`src/rtl/imem_loader_pkg.sv`:
```
// Shared constants and state encoding for the boot-time instruction memory loader.
package imem_loader_pkg;

  localparam int INST_W = 32;
  localparam int CNT_W  = 16;
  localparam int CSUM_W = 8;

  typedef enum logic [2:0] {
    ST_CNT_LO = 3'd0,
    ST_CNT_HI = 3'd1,
    ST_DATA   = 3'd2,
    ST_CHECK  = 3'd3,
    ST_DONE   = 3'd4,
    ST_ERROR  = 3'd5
  } ld_state_e;

endpackage

```
`src/rtl/imem_loader_word_packer.sv`:
```
// Packs a byte stream little-endian into instruction words; emits a registered word and one-cycle strobe.
module word_packer
  import imem_loader_pkg::*;
(
  input  logic              clk,
  input  logic              rst,
  input  logic              clr_i,
  input  logic              byte_stb_i,
  input  logic [7:0]        byte_i,
  output logic              last_lane_o,
  output logic [INST_W-1:0] word_o,
  output logic              word_stb_o
);

  logic [1:0]        lane_q, lane_d;
  logic [23:0]       shift_q, shift_d;
  logic [INST_W-1:0] word_q, word_d;
  logic              stb_q, stb_d;

  assign last_lane_o = (lane_q == 2'd3);
  assign word_o      = word_q;
  assign word_stb_o  = stb_q;

  always_comb begin
    lane_d  = lane_q;
    shift_d = shift_q;
    word_d  = word_q;
    stb_d   = 1'b0;
    if (clr_i) begin
      lane_d  = 2'd0;
      shift_d = '0;
    end else if (byte_stb_i) begin
      if (lane_q == 2'd3) begin
        word_d = {byte_i, shift_q};
        stb_d  = 1'b1;
        lane_d = 2'd0;
      end else begin
        // New byte enters at the top so the first byte ends up in bits [7:0].
        shift_d = {byte_i, shift_q[23:8]};
        lane_d  = lane_q + 2'd1;
      end
    end
  end

  always_ff @(posedge clk or negedge rst) begin
    if (!rst) begin
      lane_q  <= 2'd0;
      shift_q <= '0;
      word_q  <= '0;
      stb_q   <= 1'b0;
    end else begin
      lane_q  <= lane_d;
      shift_q <= shift_d;
      word_q  <= word_d;
      stb_q   <= stb_d;
    end
  end

endmodule

```
`src/rtl/imem_loader.sv`:
```
// Boot loader: count header, packed instruction words, XOR checksum; releases the core only on a clean load.
module imem_loader
  import imem_loader_pkg::*;
#(
  parameter int DEPTH  = 64,
  parameter int ADDR_W = 6
) (
  input  logic              clk,
  input  logic              rst,
  input  logic              byte_valid,
  input  logic [7:0]        byte_data,
  output logic              byte_ready,
  input  logic              reload,
  output logic              imem_wena,
  output logic [ADDR_W-1:0] imem_waddr,
  output logic [INST_W-1:0] imem_wdata,
  output logic              core_rst_n,
  output logic              load_done,
  output logic              load_err
);

  localparam logic [CNT_W-1:0] DEPTH_N = CNT_W'(DEPTH);

  ld_state_e         state_q, state_d;
  logic [CNT_W-1:0]  n_q, n_d;
  logic [ADDR_W:0]   idx_q, idx_d;
  logic [CSUM_W-1:0] csum_q, csum_d;
  logic [ADDR_W-1:0] waddr_q, waddr_d;
  logic              byte_ready_q, load_done_q, load_err_q, core_rst_n_q;

  logic              accept;
  logic [CNT_W-1:0]  n_full;
  logic [ADDR_W:0]   idx_inc;
  logic              pk_clr, pk_stb, pk_last;

  assign accept  = byte_valid && byte_ready_q;
  assign n_full  = {byte_data, n_q[7:0]};
  assign idx_inc = idx_q + {{ADDR_W{1'b0}}, 1'b1};

  word_packer u_packer (
    .clk         (clk),
    .rst         (rst),
    .clr_i       (pk_clr),
    .byte_stb_i  (pk_stb),
    .byte_i      (byte_data),
    .last_lane_o (pk_last),
    .word_o      (imem_wdata),
    .word_stb_o  (imem_wena)
  );

  always_comb begin
    state_d = state_q;
    n_d     = n_q;
    idx_d   = idx_q;
    csum_d  = csum_q;
    waddr_d = waddr_q;
    pk_clr  = 1'b0;
    pk_stb  = 1'b0;
    case (state_q)
      ST_CNT_LO: if (accept) begin
        n_d[7:0] = byte_data;
        state_d  = ST_CNT_HI;
      end
      ST_CNT_HI: if (accept) begin
        n_d    = n_full;
        idx_d  = '0;
        csum_d = '0;
        pk_clr = 1'b1;
        if (n_full > DEPTH_N)      state_d = ST_ERROR;
        else if (n_full == '0)     state_d = ST_CHECK;
        else                       state_d = ST_DATA;
      end
      ST_DATA: if (accept) begin
        pk_stb = 1'b1;
        csum_d = csum_q ^ byte_data;
        if (pk_last) begin
          // Address is captured alongside the word so both appear together next cycle.
          waddr_d = idx_q[ADDR_W-1:0];
          idx_d   = idx_inc;
          if (CNT_W'(idx_inc) == n_q) state_d = ST_CHECK;
        end
      end
      ST_CHECK: if (accept) begin
        state_d = (byte_data == csum_q) ? ST_DONE : ST_ERROR;
      end
      ST_DONE, ST_ERROR: if (reload) begin
        state_d = ST_CNT_LO;
        n_d     = '0;
        idx_d   = '0;
        csum_d  = '0;
        pk_clr  = 1'b1;
      end
      default: state_d = ST_CNT_LO;
    endcase
  end

  always_ff @(posedge clk or negedge rst) begin
    if (!rst) begin
      state_q      <= ST_CNT_LO;
      n_q          <= '0;
      idx_q        <= '0;
      csum_q       <= '0;
      waddr_q      <= '0;
      byte_ready_q <= 1'b0;
      load_done_q  <= 1'b0;
      load_err_q   <= 1'b0;
      core_rst_n_q <= 1'b0;
    end else begin
      state_q      <= state_d;
      n_q          <= n_d;
      idx_q        <= idx_d;
      csum_q       <= csum_d;
      waddr_q      <= waddr_d;
      byte_ready_q <= (state_d != ST_DONE) && (state_d != ST_ERROR);
      load_done_q  <= (state_d == ST_DONE);
      load_err_q   <= (state_d == ST_ERROR);
      core_rst_n_q <= (state_d == ST_DONE);
    end
  end

  assign byte_ready = byte_ready_q;
  assign imem_waddr = waddr_q;
  assign load_done  = load_done_q;
  assign load_err   = load_err_q;
  assign core_rst_n = core_rst_n_q;

endmodule

```
`config.mk`:
```
export PLATFORM = asap7
export DESIGN_NAME = imem_loader
export DESIGN_NICKNAME = d
export VERILOG_FILES = /design/src/rtl/imem_loader_pkg.sv /design/src/rtl/imem_loader_word_packer.sv /design/src/rtl/imem_loader.sv
export SDC_FILE = /design/constraint.sdc
export NUM_CORES = 1
export LEC_CHECK = 0
export ABC_AREA = 0
export BUFFER_PORTS_ARGS = -buffer_cell BUFx2_ASAP7_75t_R
export CAP_MARGIN = 20
export CORE_MARGIN = 2
export CORE_UTILIZATION = 40
export CORNER = TC
export DETAILED_ROUTE_END_ITERATION = 10
export HOLD_SLACK_MARGIN = 15.0
export SLEW_MARGIN = 20
export SYNTH_ARGS = -nofsm -noshare
export SYNTH_HDL_FRONTEND = slang
export SYNTH_HIERARCHICAL = 1
export SYNTH_MINIMUM_KEEP_SIZE = 0
export SYNTH_SLANG_ARGS = --single-unit
```
`constraint.sdc`:
```
# times in ps, capacitances in fF
create_clock -name clk -period 420 [get_ports clk]
set_clock_uncertainty 15 [all_clocks]
set_input_delay 0 -clock clk [delete_from_list [all_inputs] [get_ports clk]]
set_output_delay 0 -clock clk [all_outputs]
set_load 10 [all_outputs]
```
==> results of run 1 <==
[critical path, delay by kind of cell, from the launching register on]
kind | cells | cell delay (ps)
flip-flops | 1 | 86
AND/OR/NAND/NOR | 2 | 70
AO/OA/AOI/OAI | 2 | 34
buffers and inverters | 4 | 156
[cell families (layout without fill, tap and decap cells)]
kind of cell / count (synthesis) / after routing
other: 2 / 102
flip-flops: 102 / 102
buffers and inverters: 124 / 242
AND/OR/NAND/NOR: 151 / 151
AO/OA/AOI/OAI: 124 / 124
XOR/XNOR: 13 / 13
[how the worst min path moves through the flow]
| stage | from | to | slack (ps) | cells past startpoint |
|---|---|---|---|---|
| 6_report | byte_valid | idx_q[5]$_DFFE_PN0P_ | 19 | 7 |
| 5_1_grt | byte_valid | idx_q[0]$_DFFE_PN0P_ | 18 | 7 |
| 4_1_cts | byte_valid | idx_q[0]$_DFFE_PN0P_ | 16 | 7 |
| 3_5_place_dp | reload | byte_ready$_DFF_PN0_ | 23 | 3 |
| 3_3_place_gp | reload | byte_ready$_DFF_PN0_ | 24 | 3 |
| 2_1_floorplan | rst | byte_ready$_DFF_PN0_ | -36 | 0 |
[per-layer routing]
metal / routed length, um / vias up
M2: 679 / 3136
M7: 0 / -
M5: 37 / 0
M3: 788 / 349
M1: - / 2061
M6: 0 / 0
M4: 161 / 37
[synthesized netlist by cell type, drive strengths merged, types with 2 or more instances]
cell,n,share of area [%]
OAI22,7,1.3
BUF,35,4.0
XNOR2,7,1.5
XOR2,6,1.3
AO22,8,1.4
OR4,7,0.96
TIEHI,2,0.12
NOR2,12,1.5
AND5,4,0.61
DFFASRHQN,102,51
AND3,24,2.8
OA211,17,2.6
OAI21,9,1.4
OA21,21,2.8
OR2,6,0.69
OR3,8,0.92
AOI21,30,4.6
AND2,6,0.69
OR5,3,0.46
AND4,42,5.6
NAND2,37,4.3
AO21,30,3.5
INV,89,5.3
[power by group through the flow]
stage          registers (mW)  clock network, mW  logic, mW
2_1_floorplan           0.306                  0      0.293
3_3_place_gp            0.313                  0      0.337
3_5_place_dp            0.314                  0      0.341
4_1_cts                 0.307              0.169      0.368
5_1_grt                 0.310              0.178      0.384
6_report                0.307              0.167      0.368
[layout make-up]
type / instances / area (sq um)
flip-flops and latches: 102 / 38.7
repair buffers: 137 / 10.4
clock buffers: 11 / 1.30
clock inverters: 5 / 0.496
multi-input cells: 288 / 30.2
inverters: 89 / 4.01
tie cells: 102 / 4.46
well taps: 100 / 2.92
fillers: 953 / 92.7
[layout by cell type (no fill, tap or decap), types with 2 or more instances in the layout]
cell,n
INVx2,2
AO21x2,5
BUFx4,9
OR4x1,6
OR3x1,8
AO22x1,8
AND5x1,4
BUFx2,122
INVx1,85
OA211x2,17
AND3x1,23
XNOR2x2,7
INVx5,3
TIEHIx1,102
AOI21x1,30
AND4x1,42
OAI22x1,7
NAND2x1,37
OR2x2,6
OAI21x1,9
INVx4,2
DFFASRHQNx1,102
AND2x2,6
AO21x1,25
BUFx6f,2
XOR2x2,6
BUFx8,2
NOR2x1,11
BUFx3,12
OR5x1,3
OA21x2,21
[timing repair]
item	4_1_cts	5_1_grt
setup endpoints to repair	0	0
hold endpoints to repair	113	0
hold buffers	70	0
[state kept, by name, summed over array words and instances, names as in the netlist]
| signal | count |
|---|---|
| load_err | 1 |
| core_rst_n | 1 |
| idx_q | 7 |
| u_packer/word_o | 32 |
| u_packer/shift_q | 24 |
| u_packer/lane_q | 2 |
| u_packer/word_stb_o | 1 |
| imem_waddr | 6 |
| state_q | 3 |
| n_q | 16 |
| byte_ready | 1 |
| csum_q | 8 |
[through the flow]
stage               utilization, %  hold WS, ps  instances
global route                  49.9         17.8        834
CTS                           49.9         16.1        834
floorplan                        -        -36.2        616
global placement              46.1         23.8        748
finish                        49.9         19.0        834
detailed placement            46.1         23.2        748
==> metrics.md, run 1 <==
| Metric | Value |
|---|---|
| GPL Wtd Cong | 0.546 |
| Pins Over Slew Limit | 0 |
| Synthesis-to-layout area growth | 21.6% |
| Crit path max fanout | 24 |
| Area after DPL | 85.4 sq um |
| GRT overflow | 0 |
| Final Hold Fails | 0 |
| Fin area | 92.4 sq um |
| Worst Setup SP | state_q[2]$_DFF_PN0_ |
| Largest family of logic cells by synthesized area | simple AND/OR/NAND/NOR gates |
| Io pins | 55 |
| CP most frequent cell | INVx1 |
| Buffers on Ports | 54 |
| Crit-path cells | INVx1 -> AND2x2 -> OAI21x1 -> INVx1 -> INVx2 -> BUFx3 -> AND4x1 -> AO21x1 |
| F_max | 2600 MHz |
| Pre-CTS WS | 46.3 ps |
| Count of different cell masters after synthesis | 36 |
| Largest net degree at the start of global routing | 48 |
| Post-synthesis adder-cell area fraction | 0% |
| Number of setup violations in the final report | 0 |
| WL final | 1670 um |
| Mean post-synth cell area | 0.147 sq um |
| Reg power frac | 36.4% |
| Internal Power | 0.478 mW |
| Leak Pwr | 66.7 nW |
| Initial drt markers | 116 |
| Post-route setup TNS | 0 ps |
| Critical Path Start Type | flop |
| Worst path slowest cell | DFFASRHQNx1 |
| Top Usage Layer GRT | M2 |
| GR Util M2 | 15.4% |
| FP Rows | 50 |
| XOR/XNOR Fraction of Synth Area | 2.74% |
| H-Tree Level Count | 3 |
| GR Util M4 | 1.98% |
| Fraction of the mapped netlist area in compound gates | 18.1% |
| R2r setup slk | 35 ps |
| M3 GRT Util | 12.0% |
| Setup WS post-layout | 35.2 ps |
| CTS Buf Count | 9 |
| Core Region | 185 sq um |
| GRT Util Overall | 6.36% |
| Avg Vias per Cell | 6.69 |
| DR WL/cell | 2.00 um |
| CTS tree | done |
| Vias | 5,583 |
| Max incr delay on CP | 86 ps |
| Max capacitance violation total | 0 |
| FF+latch count, synth | 102 |
| Pwr per Cell Area | 9110 nW/um^2 |
| Dominant synthesized flop cell | DFFASRHQNx1 |
| Worst-skew pair later-pin latency | 68 ps |
| Status | completed |
| Mapped Cells | 516 |
| Max Root-Sink Buffers | 2 |
| Clk slew on worst S/H paths | 32 ps |
| Simple-Gate Fraction of Synth Area | 18.9% |
| Setup crit end kind | flop |
| Switching share of power | 43.2% |
| Starting Density | 41.0% |
| Worst slew margin | 35.6% |
| RR Endpoint | u_packer/word_o[31]$_DFFE_PN0P_ |
| Diode count | 0 |
| Detailed placement HPWL | 1090 um |
| Arr. time, crit path | 421 ps |
| Share of layout cells above drive strength 1 | 31.1% |
| Psw | 0.364 mW |
| CTS Sinks | 102 |
| Worst hold path class | in -> reg |
| Syn Std Cell Area | 76.0 sq um |
| Unrepaired setup endpoints after global routing | no |
| Clock Power Share | 19.9% |
| Final period utilization | 91.6% |
| Root Driver | BUFx4 |
| VDD IR max | 0.00253 V |
| Die width | 17.8 um |
| Worst slew pin tran | 206 ps |
| Die Y | 17.8 um |
| Fraction of registers with async set/reset | 100% |
| DRC | 0 |
| Sequential area share after synthesis | 50.9% |
| Final ANT Viol Nets | 0 |
| CP Class | reg -> reg |
| Overall Power | 0.842 mW |
| Die footprint | 316 sq um |
| Worst r2r src | state_q[2]$_DFF_PN0_ |
| R2r worst-path depth | 8 |
| Worst setup path end | u_packer/word_o[31]$_DFFE_PN0P_ |
| Nets | 741 |
| Minimum clock period | 385 ps |
| Data required, critical path | 456 ps |
| TritonRoute pass-1 iters | 4 |
| Gate power share | 43.7% |
| First-pass GRT wire length | 2650 um |
| Postcts setup bufs | 0 |
| Synthesis Warnings | 33 |
| Vias in the first global route | 5,066 |
Power figures use the tool's default switching activity.
==> run 2: changes to the inputs <==
--- a/config.mk
+++ b/config.mk
@@ -16,6 +16,4 @@
 export SLEW_MARGIN = 20
 export SYNTH_ARGS = -nofsm -noshare
 export SYNTH_HDL_FRONTEND = slang
-export SYNTH_HIERARCHICAL = 1
-export SYNTH_MINIMUM_KEEP_SIZE = 0
 export SYNTH_SLANG_ARGS = --single-unit
==> run 2 against run 1 <==
  * Via count fell by 8.4%
  * Hold slack worse by 5.1 ps
  * Synthesized cell count decreased by 2.7%
  * Final cell count down 3.6%
  * Total power shrank 19%
  * Sequential share of layout area increased by 0.99 points
  * Utilization shrank 0.76 points
  * Sequential power fell by 15%
  * Maximum frequency up 2.9%
  * Design area decreased by 2.3%
  * Die area is 1.2% lower
==> metrics.md, run 2 <==
| Metric | Value |
|---|---|
| Number of setup violations in the final report | 0 (unchanged) |
| Critical Path Start Type | flop |
| R2r setup slk | 46 ps (+11 ps) |
| Starting Density | 40.8% (-0.29 points) |
| Final ANT Viol Nets | 0 (unchanged) |
| Gate power share | 38.1% (-5.6 points) |
| Worst-skew pair later-pin latency | 66 ps (-2 ps) |
| Worst r2r src | u_packer.lane_q[0]$_DFFE_PN0P_ |
| Synthesis-to-layout area growth | 20.6% |
| Max Root-Sink Buffers | 2 (unchanged) |
| Status | completed |
| FF+latch count, synth | 102 (unchanged) |
| Initial drt markers | 113 (-2.6%) |
| RR Endpoint | u_packer.word_o[19]$_DFFE_PN0P_ |
| VDD IR max | 0.00261 V (+3.3%) |
| Core Region | 184 sq um (-0.79%) |
| Delay-heaviest family, CP | simple AND/OR/NAND/NOR gates |
| R2r worst-path depth | 7 (-1) |
| DR WL/cell | 1.91 um (-4.7%) |
| Mean post-synth cell area | 0.149 sq um (+1.2%) |
| Largest area contributor in the netlist | DFFASRHQNx1 |
| CP Class | reg -> reg |
| Worst slew pin tran | 188 ps (-17.7 ps) |
| Share of the synthesized area in the top cell type | 51.6% (+0.77 points) |
| GRT Util Overall | 5.91% (-0.45 points) |
| Placed Cells | 726 (-2.9%) |
| Mapped Cells | 502 (-2.7%) |
| First-pass GRT wire length | 2460 um (-7.4%) |
| Data required, critical path | 456 ps (about the same) |
| Commonest cells after routing, fill and taps aside | 114 x BUFx2, 102 x DFFASRHQNx1, 102 x TIEHIx1 |
| Minimum clock period | 374 ps (-10.9 ps) |
| Arr. time, crit path | 410 ps (-11 ps) |
| FP Rows | 50 (unchanged) |
| Root Driver | BUFx4 |
| Clock Power Share | 23.8% (+3.9 points) |
| H-Tree Level Count | 3 (unchanged) |
| Worst path slowest cell | DFFASRHQNx1 |
| CTS tree | done |
| WL final | 1530 um (-8.1%) |
| CTS Sinks | 102 (unchanged) |
| Synthesis Warnings | 1 (-97%) |
| Post-route setup TNS | 0 ps (unchanged) |
| Pre-CTS WS | 55.7 ps (+9.37 ps) |
| Leak Pwr | 67.5 nW (+1.3%) |
| Smallest hold slack | 13.9 ps (-5.10 ps) |
| Detailed placement HPWL | 1050 um (-3.9%) |
| Pins Over Slew Limit | 0 (unchanged) |
| TritonRoute pass-1 iters | 4 (unchanged) |
| Share of layout cells above drive strength 1 | 33.4% (+2.3 points) |
| Max capacitance violation total | 0 (unchanged) |
| Clk slew on worst S/H paths | 32 ps (about the same) |
| Die footprint | 313 sq um (-1.2%) |
| Layout fillers | 964 (+1.2%) |
| GPL Wtd Cong | 0.551 (+1.1%) |
| Largest net degree at the start of global routing | 69 (+44%) |
| Unrepaired setup endpoints after global routing | no |
| Worst hold path class | in -> async |
| Worst slew margin | 41.2% (+5.5 points) |
| Post-route non-filler standard cell count | 804 (-3.6%) |
| Vias | 5,112 (-8.4%) |
| Nets | 711 (-4.0%) |
| Dominant synthesized flop cell | DFFASRHQNx1 |
| Area after DPL | 83.7 sq um (-2.0%) |
| Worst path buffer plus inverter count | 3 (-1) |
| Psw | 0.265 mW (-27%) |
| Die Y | 17.7 um (-0.58%) |
| Fin area | 90.3 sq um (-2.3%) |
| Final period utilization | 89.0% (-2.6 points) |
| CTS Buf Count | 9 (unchanged) |
| F_max | 2670 MHz (+2.9%) |
| Max incr delay on CP | 77 ps (-8 ps) |
| Pwr per Cell Area | 7590 nW/um^2 (-17%) |
| Die width | 17.7 um (-0.58%) |
| Count of different cell masters after synthesis | 34 (-5.6%) |
| Final Hold Fails | 0 (unchanged) |
| Buffers on Ports | 54 (unchanged) |
| Post-synth top cells | 102 x DFFASRHQNx1, 91 x INVx1, 41 x NAND2x1 |
| Vias in the first global route | 4,764 (-6.0%) |
| Sequential area share after synthesis | 51.6% (+0.77 points) |
| GRT overflow | 0 (unchanged) |
| Synth area leaders | DFFASRHQNx1 52%, INVx1 5.3%, OA21x2 4.9% |
| Setup WS post-layout | 46.0 ps (+10.9 ps) |
| Top-count cell post-synth | DFFASRHQNx1 |
| Syn Std Cell Area | 74.9 sq um (-1.5%) |
| Avg Vias per Cell | 6.36 (-5.0%) |
| Reg power frac | 38.1% (+1.7 points) |
| Io pins | 55 (unchanged) |
| Diode count | 0 (unchanged) |
| DRC | 0 (unchanged) |
| Setup crit end kind | flop |
| Crit path max fanout | 58 (+140%) |
| Overall Power | 0.685 mW (-19%) |
| Internal Power | 0.420 mW (-12%) |
| Final core occ | 49.2% (-0.76 points) |
| Most common cell after layout, fill and taps aside | BUFx2 |
| Fraction of registers with async set/reset | 100% (unchanged) |
| Crit-path cells | OR2x2 -> INVx2 -> NAND2x1 -> INVx2 -> BUFx6f -> NAND2x1 -> OA21x2 |
| Switching share of power | 38.7% (-4.6 points) |
| Max FFs per register | 32 (unchanged) |
## run 2: logic make-up after synthesis
logic type	share of synthesized area [%]
AO/OA/AOI/OAI	21.4
XOR/XNOR	4.30
buffers and inverters	10.0
flip-flops	51.6
other	0.0584
AND/OR/NAND/NOR	12.5
## run 2: repair_timing
| item | CTS | global route |
|---|---|---|
| hold endpoints to repair | 119 | 0 |
| setup buffers | 0 | 0 |
| hold buffers | 62 | 0 |
## run 2: tightest hold or removal path, cell delays in order
cell and delay (ps):
BUFx2 13, BUFx2 16, BUFx2 16, BUFx2 16, BUFx3 14, BUFx2 22, BUFx6f 33
## run 2: how the worst max path moves through the flow
| stage | startpoint | endpoint | slack [ps] | cells after the start |
|---|---|---|---|---|
| floorplan | byte_ready$_DFF_PN0_ | u_packer.word_o[10]$_DFFE_PN0P_ | 109 | 7 |
| global placement | u_packer.lane_q[0]$_DFFE_PN0P_ | u_packer.word_o[21]$_DFFE_PN0P_ | 66 | 7 |
| detailed placement | u_packer.lane_q[0]$_DFFE_PN0P_ | u_packer.word_o[19]$_DFFE_PN0P_ | 56 | 7 |
| CTS | u_packer.lane_q[0]$_DFFE_PN0P_ | u_packer.word_o[19]$_DFFE_PN0P_ | 53 | 7 |
| global route | u_packer.lane_q[0]$_DFFE_PN0P_ | u_packer.word_o[23]$_DFFE_PN0P_ | 32 | 7 |
| finish | u_packer.lane_q[0]$_DFFE_PN0P_ | u_packer.word_o[19]$_DFFE_PN0P_ | 46 | 7 |
## run 2: metal layers
| layer | up-vias | global-route usage [%] | routed length [um] |
|---|---|---|---|
| M6 | 0 | 0 | 0 |
| M3 | 250 | 12.4 | 776 |
| M7 | - | 0 | 0 |
| M2 | 2877 | 12.9 | 593 |
| M5 | 0 | 1.38 | 31 |
| M4 | 36 | 1.98 | 130 |
| M1 | 1949 | - | - |
## run 2: cell type report
| type | count | area, sq um | area share [%] |
|---|---|---|---|
| Timing Repair Buffer | 125 | 9.48 | 10.5 |
| Clock inverter | 5 | 0.685 | 0.759 |
| Tap cell | 100 | 2.92 | 3.23 |
| Tie cell | 102 | 4.46 | 4.94 |
| Multi-Input combinational cell | 265 | 28.6 | 31.7 |
| Inverter | 94 | 4.16 | 4.60 |
| Sequential cell | 102 | 38.7 | 42.8 |
| Clock buffer | 11 | 1.30 | 1.44 |
## run 2: power groups by stage
| stage | sequential, mW | combinational, mW | clock (mW) |
|---|---|---|---|
| finish | 0.261 | 0.261 | 0.163 |
| global route | 0.264 | 0.273 | 0.174 |
| global placement | 0.268 | 0.220 | 0 |
| detailed placement | 0.268 | 0.222 | 0 |
| floorplan | 0.256 | 0.210 | 0 |
| CTS | 0.261 | 0.260 | 0.166 |
==> run 3: changes to the inputs <==
--- a/config.mk
+++ b/config.mk
@@ -9,10 +9,11 @@
 export BUFFER_PORTS_ARGS = -buffer_cell BUFx2_ASAP7_75t_R
 export CAP_MARGIN = 20
 export CORE_MARGIN = 2
-export CORE_UTILIZATION = 40
+export CORE_UTILIZATION = 58
 export CORNER = TC
 export DETAILED_ROUTE_END_ITERATION = 10
 export HOLD_SLACK_MARGIN = 15.0
+export PLACE_DENSITY = 0.8
 export SLEW_MARGIN = 20
 export SYNTH_ARGS = -nofsm -noshare
 export SYNTH_HDL_FRONTEND = slang
==> run 3 against run 2 <==
  * Design area shrank 1.2%
  * Clock power is essentially flat
  * Worst setup slack lost 8.2 ps
  * Highest routed layer unchanged
  * Register-to-register slack lost 8 ps
  * Largest cell class unchanged
==> metrics.md, run 3 (synthesized netlist as in run 2, its figures left out) <==
| Metric | Value |
|---|---|
| Core Region | 125 sq um (-32%) |
| Final ANT Viol Nets | 0 (unchanged) |
| Die width | 15.4 um (-13%) |
| Starting Density | 59.9% (+19 points) |
| VDD IR max | 0.00430 V (+65%) |
| Final Hold Fails | 0 (unchanged) |
| DRC | 0 (unchanged) |
| CP Class | reg -> reg |
| Diode count | 0 (unchanged) |
| Pins Over Slew Limit | 0 (unchanged) |
| CTS Buf Count | 9 (unchanged) |
| Arr. time, crit path | 416 ps (+6 ps) |
| F_max | 2620 MHz (-2.2%) |
| Setup crit end kind | flop |
| Worst-skew pair later-pin latency | 67 ps (about the same) |
| Vias | 5,199 (+1.7%) |
| H-Tree Level Count | 3 (unchanged) |
| GR Util M4 | 2.57% (+0.60 points) |
| Postcts setup bufs | 0 (unchanged) |
| Initial drt markers | 180 (+59%) |
| Nets | 707 (-0.56%) |
| Die footprint | 236 sq um (-25%) |
| TritonRoute pass-1 iters | 4 (unchanged) |
| Final period utilization | 91.0% (+2.0 points) |
| Die Y | 15.4 um (-13%) |
| First-pass GRT wire length | 2380 um (-3.3%) |
| Top Usage Layer GRT | M2 |
| CTS Sinks | 102 (unchanged) |
| Pwr per Cell Area | 7600 nW/um^2 (+0.19%) |
| Worst hold path class | in -> async |
| Status | completed |
| WL final | 1460 um (-4.5%) |
| GR Util M2 | 16.9% (+4.0 points) |
| Avg Vias per Cell | 6.65 (+4.6%) |
| Final core occ | 71.4% (+22 points) |
| CTS tree | done |
| DR WL/cell | 1.87 um (-1.8%) |
| Worst slew margin | 32.0% (-9.1 points) |
| Worst r2r src | u_packer.lane_q[0]$_DFFE_PN0P_ |
| Post-cts resize count | 0 |
| Io pins | 55 (unchanged) |
| Data required, critical path | 454 ps (-2 ps) |
| R2r worst-path depth | 7 (unchanged) |
| Worst Setup SP | u_packer.lane_q[0]$_DFFE_PN0P_ |
| Share of layout cells above drive strength 1 | 33.0% (-0.38 points) |
| Max capacitance violation total | 0 (unchanged) |
| FP Rows | 41 (-18%) |
| GRT Util Overall | 7.75% (+1.8 points) |
| Critical Path Start Type | flop |
| Vias in the first global route | 4,754 (-0.21%) |
| Worst slew pin tran | 217 ps (+29.2 ps) |
| Crit path max fanout | 57 (-1.7%) |
| Detailed placement HPWL | 975 um (-6.9%) |
| Buffers on Ports | 54 (unchanged) |
| Commonest cells after routing, fill and taps aside | 115 x BUFx2, 102 x DFFASRHQNx1, 102 x TIEHIx1 |
| Minimum clock period | 382 ps (+8.23 ps) |
| Number of setup violations in the final report | 0 (unchanged) |
| M3 GRT Util | 16.0% (+3.6 points) |
| Post-route setup TNS | 0 ps (unchanged) |
| Clk slew on worst S/H paths | 31 ps (about the same) |
| Hold buffer count at cts | 60 (-3.2%) |
| Most common cell after layout, fill and taps aside | BUFx2 |
| Largest net degree at the start of global routing | 58 (-16%) |
| Leak Pwr | 67.0 nW (-0.71%) |
| Synthesis-to-layout area growth | 19.2% |
| Max FFs per register | 32 (unchanged) |
| Max Root-Sink Buffers | 2 (unchanged) |
| GPL Wtd Cong | 0.547 (-0.87%) |
| Root Driver | BUFx4 |
| GRT overflow | 0 (unchanged) |
| Unrepaired setup endpoints after global routing | no |
run 3: changes by cell type in the layout (fill, tap and decap cells not counted), sizes merged:
cell / delta
INV: -1
BUF: -2
CKINVDC: -1
run 3: area by class of cell:
cell class	instances	area [sq um]
clock buffer	13	1.47
clock inverter	3	0.306
fill	618	35.7
inverter	94	4.16
multi-input combinational	265	28.6
sequential	102	38.7
tap	82	2.39
tie	102	4.46
timing repair buffer	121	9.11
run 3: through the flow:
step           cell area, sq um  setup WS [ps]  hold slack, ps  std cells  power, mW
6_report                   89.2           37.8            12.0        782      0.678
5_1_grt                    89.2           28.0            15.4        782      0.702
4_1_cts                    89.2           55.0            17.6        782      0.676
3_5_place_dp               83.1           60.0            11.2        706      0.485
3_3_place_gp               83.1           71.6            11.5        706      0.482
2_1_floorplan              79.3            109           -36.2        603      0.466
run 3: critical path, cell delays in order (launching register included):
cell and delay, ps:
DFFASRHQNx1 77, OR2x2 55, INVx2 43, NAND2x1 32, INVx2 19, BUFx6f 35
NAND2x1 29, OA21x2 26
run 3: layer usage:
metal  part of all wire (%)  vias up  wire, um
M3                       50      393       729
M5                      3.5        0        51
M4                       12       54       181
M1                        -     1942         -
M6                        0        0         0
M2                       34     2810       500
M7                        0        -         0
run 3: power breakdown:
part           switching, mW  total (mW)  internal, mW
combinational          0.132       0.254         0.122
clock                 0.0954       0.163        0.0677
sequential            0.0325       0.261         0.229
run 3: final timing paths:
path,slack [ps],end
max,38,u_packer.word_o[19]$_DFFE_PN0P_
min,12,core_rst_n$_DFF_PN0_
max reg2reg,38,u_packer.word_o[19]$_DFFE_PN0P_
min reg2reg,42,imem_waddr[1]$_DFFE_PN0P_
max in group asynchronous,273,imem_waddr[3]$_DFFE_PN0P_
min in group clk,22,csum_q[1]$_DFFE_PN0P_
